### config.mk
export PLATFORM = asap7
export DESIGN_NAME = led_color_buffer
export DESIGN_NICKNAME = d
export VERILOG_FILES = /design/src/rtl/led_color_buffer.sv
export SDC_FILE = /design/constraint.sdc
export NUM_CORES = 2
export LEC_CHECK = 0
export BUFFER_PORTS_ARGS = -buffer_cell BUFx4_ASAP7_75t_R
export CELL_PAD_IN_SITES_DETAIL_PLACEMENT = 2
export CELL_PAD_IN_SITES_GLOBAL_PLACEMENT = 2
export CORE_MARGIN = 1
export CORE_UTILIZATION = 43
export CORNER = BC
export DETAILED_ROUTE_END_ITERATION = 16
export HOLD_SLACK_MARGIN = 3.0
export MAX_ROUTING_LAYER = M5
export PLACE_DENSITY = 0.89
export SLEW_MARGIN = 10
export SYNTH_ARGS = -nofsm -noshare
export SYNTH_HDL_FRONTEND = slang
export SYNTH_SLANG_ARGS = --single-unit
### constraint.sdc
# times in ps, capacitances in fF
create_clock -name clk_i -period 1510 [get_ports clk_i]
set_clock_uncertainty 5 [all_clocks]
set_input_delay 0 -clock clk_i [delete_from_list [all_inputs] [get_ports clk_i]]
set_output_delay 0 -clock clk_i [all_outputs]
set_load 5 [all_outputs]
### src/rtl/led_color_buffer.sv
// Double-buffered RGB colour store for the multiplexed LED PWM scanner.
// Latency: write/commit take effect at a frame boundary; read pipeline is 2 cycles.
// Backpressure: wr_ready_o drops while a commit is pending, until the next frame_start_i.
//
// Ports:
//   clk_i, rst_i              clock and asynchronous active-high reset
//   wr_valid_i / wr_ready_o   write handshake; wr_led_i, wr_r_i, wr_g_i, wr_b_i carry the data
//   wr_err_o                  1-cycle pulse after an accepted write with an out-of-range LED index
//   commit_req_i              level request to publish the back bank
//   commit_ack_o              1-cycle pulse, the cycle after the bank swap
//   frame_start_i             PWM frame boundary pulse from the scanner
//   rd_chan_i                 physical sink phase being scanned (3 = all off)
//   bright_i                  global brightness, 255 = full scale
//   level_bus_o               byte l = scaled PWM level of LED l on sink rd_chan_i
module led_color_buffer #(
   parameter int NUM_LEDS = 11,
   // Per LED l, bits [6l+2p +: 2] give the logical colour driven on physical
   // sink p (0=R, 1=G, 2=B, 3=off). Listed LED10 down to LED0.
   parameter logic [6*NUM_LEDS-1:0] CHAN_MAP = {
      6'h24, 6'h24, 6'h21, 6'h21, 6'h06, 6'h06,
      6'h24, 6'h06, 6'h24, 6'h06, 6'h24
   }
) (
   input  logic                  clk_i,
   input  logic                  rst_i,
   input  logic                  wr_valid_i,
   output logic                  wr_ready_o,
   input  logic [3:0]            wr_led_i,
   input  logic [7:0]            wr_r_i,
   input  logic [7:0]            wr_g_i,
   input  logic [7:0]            wr_b_i,
   output logic                  wr_err_o,
   input  logic                  commit_req_i,
   output logic                  commit_ack_o,
   input  logic                  frame_start_i,
   input  logic [1:0]            rd_chan_i,
   input  logic [7:0]            bright_i,
   output logic [8*NUM_LEDS-1:0] level_bus_o
);

   localparam logic [3:0] LED_LIMIT = 4'(NUM_LEDS);

   // Storage: [bank][led][colour], colour 0=R, 1=G, 2=B.
   logic [7:0] bank_q [2][NUM_LEDS][3];
   logic [7:0] bank_d [2][NUM_LEDS][3];

   logic front_q;
   logic pending_q, pending_d;
   logic wr_err_q, wr_err_d;
   logic commit_ack_q;

   // Read pipeline registers.
   logic [7:0]            sel_q [NUM_LEDS];
   logic [7:0]            sel_d [NUM_LEDS];
   logic [7:0]            bright_q;
   logic [8*NUM_LEDS-1:0] level_q, level_d;

   logic wr_fire;
   logic wr_in_range;
   logic swap;
   logic back;

   assign back        = ~front_q;
   assign wr_fire     = wr_valid_i && !pending_q;
   assign wr_in_range = (wr_led_i < LED_LIMIT);
   // pending_q and frame_start_i are both pre-edge values, so a commit_req
   // arriving together with frame_start_i cannot swap in the same cycle.
   assign swap        = pending_q && frame_start_i;

   assign wr_ready_o   = !pending_q;
   assign wr_err_o     = wr_err_q;
   assign commit_ack_o = commit_ack_q;
   assign level_bus_o  = level_q;

   // ------------------------------------------------------------------
   // Commit control
   // ------------------------------------------------------------------
   always_comb begin
      pending_d = pending_q;
      if (swap) begin
         pending_d = 1'b0;
      end else if (!pending_q && commit_req_i) begin
         pending_d = 1'b1;
      end
   end

   assign wr_err_d = wr_fire && !wr_in_range;

   // ------------------------------------------------------------------
   // Bank next state. Writes are blocked while pending, and a swap only
   // happens while pending, so the two branches never compete.
   // ------------------------------------------------------------------
   always_comb begin
      bank_d = bank_q;
      if (swap) begin
         // The old front becomes the new back; refresh it with the image
         // being published so later incremental writes edit what is shown.
         for (int l = 0; l < NUM_LEDS; l++) begin
            for (int c = 0; c < 3; c++) begin
               bank_d[front_q][l][c] = bank_q[back][l][c];
            end
         end
      end else if (wr_fire && wr_in_range) begin
         for (int l = 0; l < NUM_LEDS; l++) begin
            if (wr_led_i == 4'(l)) begin
               bank_d[back][l][0] = wr_r_i;
               bank_d[back][l][1] = wr_g_i;
               bank_d[back][l][2] = wr_b_i;
            end
         end
      end
   end

   // ------------------------------------------------------------------
   // Stage 1: pick the front-bank byte wired to the current sink.
   // ------------------------------------------------------------------
   always_comb begin
      logic [1:0] code;
      for (int l = 0; l < NUM_LEDS; l++) begin
         sel_d[l] = 8'd0;
         case (rd_chan_i)
            2'd0:    code = CHAN_MAP[6*l +: 2];
            2'd1:    code = CHAN_MAP[6*l+2 +: 2];
            2'd2:    code = CHAN_MAP[6*l+4 +: 2];
            default: code = 2'd3;
         endcase
         case (code)
            2'd0:    sel_d[l] = bank_q[front_q][l][0];
            2'd1:    sel_d[l] = bank_q[front_q][l][1];
            2'd2:    sel_d[l] = bank_q[front_q][l][2];
            default: sel_d[l] = 8'd0;
         endcase
      end
   end

   // ------------------------------------------------------------------
   // Stage 2: brightness scale, (v * (bright+1)) >> 8. Using bright+1
   // makes 255 an exact identity and 0 fully dark; the product never
   // exceeds 255*256, so 16 bits are enough.
   // ------------------------------------------------------------------
   always_comb begin
      logic [15:0] bright_p1;
      bright_p1 = {8'd0, bright_q} + 16'd1;
      level_d   = '0;
      for (int l = 0; l < NUM_LEDS; l++) begin
         level_d[8*l +: 8] = 8'(({8'd0, sel_q[l]} * bright_p1) >> 8);
      end
   end

   // ------------------------------------------------------------------
   // State registers
   // ------------------------------------------------------------------
   always_ff @(posedge clk_i or posedge rst_i) begin
      if (rst_i) begin
         front_q      <= 1'b0;
         pending_q    <= 1'b0;
         wr_err_q     <= 1'b0;
         commit_ack_q <= 1'b0;
         bright_q     <= 8'd0;
         level_q      <= '0;
         for (int l = 0; l < NUM_LEDS; l++) begin
            sel_q[l] <= 8'd0;
            for (int c = 0; c < 3; c++) begin
               bank_q[0][l][c] <= 8'd0;
               bank_q[1][l][c] <= 8'd0;
            end
         end
      end else begin
         if (swap) begin
            front_q <= ~front_q;
         end
         pending_q    <= pending_d;
         wr_err_q     <= wr_err_d;
         commit_ack_q <= swap;
         bright_q     <= bright_i;
         level_q      <= level_d;
         bank_q       <= bank_d;
         for (int l = 0; l < NUM_LEDS; l++) begin
            sel_q[l] <= sel_d[l];
         end
      end
   end

endmodule

==> Word-level counts from Yosys, hierarchy flattened <==
Index checks and enable logic that the tools add are counted.
{ "classes": {"n_shift": 0, "n_lt_le_gt_ge": 5, "addsub": 1, "div": 0, "n_reduce_logical": 16, "mul": 11, "mux": 253, "eq_ne": 18, "bitwise": 3} }
{ "ops": {"columns": ["operator", "count"], "rows": [
  ["528-bit bitwise mux", 66],
  ["264-bit demux with 1-bit select", 66],
  ["528-bit 2-to-1 mux", 33],
  ["264-bit 2-to-1 mux", 8],
  ["256-bit 2-to-1 mux", 2],
  ["248-bit 2-to-1 mux", 2],
  ["240-bit 2-to-1 mux", 2],
  ["232-bit 2-to-1 mux", 2],
  ["224-bit 2-to-1 mux", 2],
  ["216-bit 2-to-1 mux", 2],
  ["208-bit 2-to-1 mux", 2],
  ["200-bit 2-to-1 mux", 2],
  ["192-bit 2-to-1 mux", 2],
  ["184-bit 2-to-1 mux", 2],
  ["176-bit 2-to-1 mux", 2],
  ["168-bit 2-to-1 mux", 2],
  ["160-bit 2-to-1 mux", 2],
  ["152-bit 2-to-1 mux", 2],
  ["144-bit 2-to-1 mux", 2],
  ["136-bit 2-to-1 mux", 2],
  ["8-bit one-hot mux with 3 select lines", 11],
  ["128-bit 2-to-1 mux", 2],
  ["120-bit 2-to-1 mux", 2],
  ["112-bit 2-to-1 mux", 2],
  ["other kinds (33)", 85]
]} }
{ "totals": {"latchBits": 0, "rom_bits": 0, "elab_cells": 390, "input_bits": 43, "n_memories": 0, "reg_bits": 716, "out_inout_bits": 91, "ram_bits": 0} }

==> Longest topological paths before layout <==
{ "depth": {"ltp_word": 72, "mapped_depth": 28, "mapped_depth_nobuf": 23} }

==> Worst setup path before layout <==
Ideal clock, no wire load.
{ "synth_path": {"path_type": "reg-to-reg", "from": "reg bright_q[0]", "to": "reg level_q[30], in the netlist level_bus_o[30]", "slack_ps": 820.7, "arrival_time_ps": 669.7, "path_stages_with_launch": 27, "synth_period_minus_slack_ps": 689.3, "setup_ps": 14.7, "n_path_buf": 5, "required_ps": 1490.3, "path_cell_list": "DFFASRHQNx1 > BUFx4f > OR3x1 > BUFx2 > BUFx2 > BUFx2 > OAI21x1 > NAND2x1 > BUFx2 > OR2x2 > FAx1 > FAx1 > INVx1 > FAx1 > INVx1 > FAx1 > MAJx2 > MAJx2 > INVx1 > MAJx2 > OR3x1 > AO21x1 > AND2x2 > OA211x2 > OR3x1 > MAJx2 > XOR2x2"} }
{ "synth_via": {"elab_chain_len": 2} }
{ "synth_rtl": {"columns": ["element", "line_no", "source"], "rows": [
  ["start, declared", "55", "logic [7:0] bright_q;"],
  ["start signal, assigned", "175", "bright_q <= bright_i;"],
  ["8-bit by 1-bit adder with 9-bit output", "143", "bright_p1 = {8'd0, bright_q} + 16'd1;"],
  ["8-bit by 9-bit multiplier with 16-bit output", "146", "level_d[8*l +: 8] = 8'(({8'd0, sel_q[l]} * bright_p1) >> 8);"],
  ["via level_d[30]", "56", "logic [8*NUM_LEDS-1:0] level_q, level_d;"],
  ["end signal, assigned", "176", "level_q <= level_d;"],
  ["end, declared", "56", null]
]} }
The timed path passes the listed nets, and every way through them passes these cells.
A chain may end at the register's enable or synchronous reset.

==> Worst setup path after layout <==
Same ends and word-level chain as after synthesis.

==> run metrics <==
crit end category=flop; Distinct cells, synth=between 50 and 60; slew at the pin closest to its max-slew limit=474.1 ps; diode count=0; Seq. cell area=271.4 sq um; Hold Fails Final Rpt=0; Async S/R FF share, synth=100.0%; FF-to-FF End=level_bus_o[30]$_DFF_PP0_; clk sinks=716; Max Fclk=1081 MHz; critical path's top delay family=simple AND/OR/NAND/NOR gates; Yosys warnings=1; Worst R2R Start=bright_q[0]$_DFF_PP0_; Buf/Inv on CP=6; ratio of final minimum period to clock period=61.26%; first-pass GRT wire length=between 40 and 50 mm; die area=2280 sq um; Filler Cells Inserted=13235; Port Buffer Count=133; Clock Latency Late Sink=80 ps; number of nets in the layout=8034; Post-CTS Setup Bufs=0; area of the mapped netlist=900.0 sq um; First-pass DRT Iterations=5; die height=47.75 um; via count=about 73000; startpoint types=flop; H-tree Lvls=2; total negative setup slack=0 ps; reg2reg setup slack=about 600 ps; number of global-route vias before repair=68180; share of layout cells above drive strength 1=31.65%; final WL=30.07 mm; Hold-fix buffers, CTS=244; share of the synthesized area in the top cell type=between 30% and 40%; clk buf depth=3; max-cap violation count=0; CP Class=flop to flop; Starting DRT DRC Count=2494; clk root buf=BUFx16f; Hold/Removal Path Class=input pin to asynchronous set/reset pin; max-slew violation count=111; # IOs=around 130; cell taking the most area after synthesis=DFFASRHQNx1; failing checks=slew limit; Rel. slew slack=-48.15%; number of nets still failing antenna checks after routing=0; Cells after Synth=roughly 7100; CP required=1565 ps; die extent in x=about 48 um; Area contributors post-synth=DFFASRHQNx1 (30%), OA21x2 (8.8%), FAx1 (7.5%); Seq cells post-synth=~720; Post-Syn Area per Cell=0.1272 sq um; Post-synth top cells=INVx1 (1199), OA21x2 (772), DFFASRHQNx1 (716), BUFx2 (599), NAND2x1 (461); sequential share of the synthesized area=between 30% and 40%; remaining routing DRC violations=0; HPWL after detailed placement=17.76 mm; Post-CTS Resized=0; worst stage delay on the critical path=slightly below 100 ps; Cell Chain, Critical Path=BUFx6f, INVx2, AND2x2, NOR2x1, BUFx3, NOR2x1, XNOR2x2, XNOR2x2, FAx1, INVx1, FAx1, INVx1, FAx1, MAJx2, MAJx2, INVx1, MAJx2, OR3x1, AO21x1, AND2x2, OA211x2, OR3x1, MAJx2, XOR2x2; DR WL/cell=3.703 um; GRT Overall Usage=20.02%; multi-input logic area=530.7 sq um; RePlAce Congestion=approximately 0.64; CTS tree=built; total gr overflow=0; run status=finished, violations left; Vias per Instance=roughly 9; Syn-to-layout area delta=6.870%; dominant cell by count in the synthesized netlist=INVx1; crit path max fanout=82; setup violators final=0; Worst EP arrival=980 ps; Reg clk slew, reported paths=~16 ps; core area=2085 sq um; RSZ-0062 raised after global routing=false; largest net degree at the start of global routing=159; Starting Density=a little over two fifths; R2R depth=24; Final Critical Period=925.1 ps; Core Rows=around 170; most frequent CP cell=MAJx2; Post-synth top flop=DFFASRHQNx1; slowest CP cell=NOR2x1; CTS buffer count=43
[worst register-to-register path, delay by kind of cell (launching register included)]
kind            cells  stage delay (ps)
simple gates        6              274
fa+ha+maj           7              228
buf+inv             6              215
xor+xnor            3               76
flops               1               72
compound gates      2               43
[area by class of cell]
cell class              count  share of cell area [%]
flip-flops and latches    716                   28.22
clock buffers              61                   2.228
well taps                 423                   1.282
multi-input cells        4538                   55.17
tie cells                 716                   3.256
repair buffers            445                   3.964
clock inverters            18                  0.4002
inverters                1202                   5.477
[cells by family (layout without fill, tap and decap cells)]
logic type	count (synthesis)	in the layout	synth area share, %
buffers and inverters	1819	1726	10.92
other	1	716	0.004860
adder cells (fa/ha/maj)	437	437	9.036
flip-flops	716	716	30.16
AND/OR/NAND/NOR	1614	1614	15.96
AO/OA/AOI/OAI	2134	2134	27.62
XOR/XNOR	353	353	6.305
[through the flow]
| stage | hold WS [ps] | std cells | utilization, % | worst slack (ps) | cell area (sq um) |
|---|---|---|---|---|---|
| global placement | 1.370 | 7796 | 44.07 | 632.1 | 918.8 |
| global route | 15.71 | 8119 | 46.14 | 561.6 | 961.8 |
| finish | 19.19 | 8119 | 46.14 | 584.9 | 961.8 |
| detailed placement | 1.384 | 7796 | 44.07 | 614.3 | 918.8 |
| CTS | 3.549 | 8119 | 46.14 | 608.6 | 961.8 |
| floorplan | -14.97 | 7789 | - | 122.1 | 931.3 |
[metal layers]
metal  global-route usage (%)  wire length, um  up-vias
M1                          -                -    23644
M2                      35.46             9547    42785
M3                      34.02            15650     6477
M4                      2.504             4105      517
M5                      2.386              760        0
M6                          -                0        0
M7                          -                0        -
[placed cells by master (no fill, tap or decap), drive strengths merged, types with 15 or more instances in the layout]
master and instances:
NOR2 264, BUF 506, AOI22 21, OA22 99, AO221 290, AND3 202
AOI21 24, OR3 143, AND4 26, AO22 15, OR4 31, OA211 44
AND2 311, FA 329, OAI21 54, DFFASRHQN 716, AO32 314, TIEHI 716
AO21 317, XOR2 87, OA21 772, NAND2 462, OR2 151, OAI22 110
INV 1212, XNOR2 266, MAJ 108, OA222 44
[worst max-delay path by stage]
stage	start	end	slack, ps	cells after the start
4_1_cts	bright_q[0]$_DFF_PP0_	level_bus_o[4]$_DFF_PP0_	609	18
3_3_place_gp	bright_q[0]$_DFF_PP0_	level_bus_o[30]$_DFF_PP0_	632	24
5_1_grt	bright_q[0]$_DFF_PP0_	level_bus_o[4]$_DFF_PP0_	562	18
2_1_floorplan	rst_i	bank_q[0]$_DFFE_PP0P_	122	1
3_5_place_dp	bright_q[0]$_DFF_PP0_	level_bus_o[4]$_DFF_PP0_	614	18
6_report	bright_q[0]$_DFF_PP0_	level_bus_o[30]$_DFF_PP0_	585	24
[sequential cells by signal (all words and copies together) (netlist names)]
| register | cells |
|---|---|
| bank_q | 528 |
| bright_q | 8 |
| commit_ack_o | 1 |
| front_q | 1 |
| level_bus_o | 88 |
| pending_q | 1 |
| sel_q | 88 |
| wr_err_o | 1 |
Power is not shown: default switching activity piles up to over one toggle a cycle in this logic, so the estimate is an artifact.
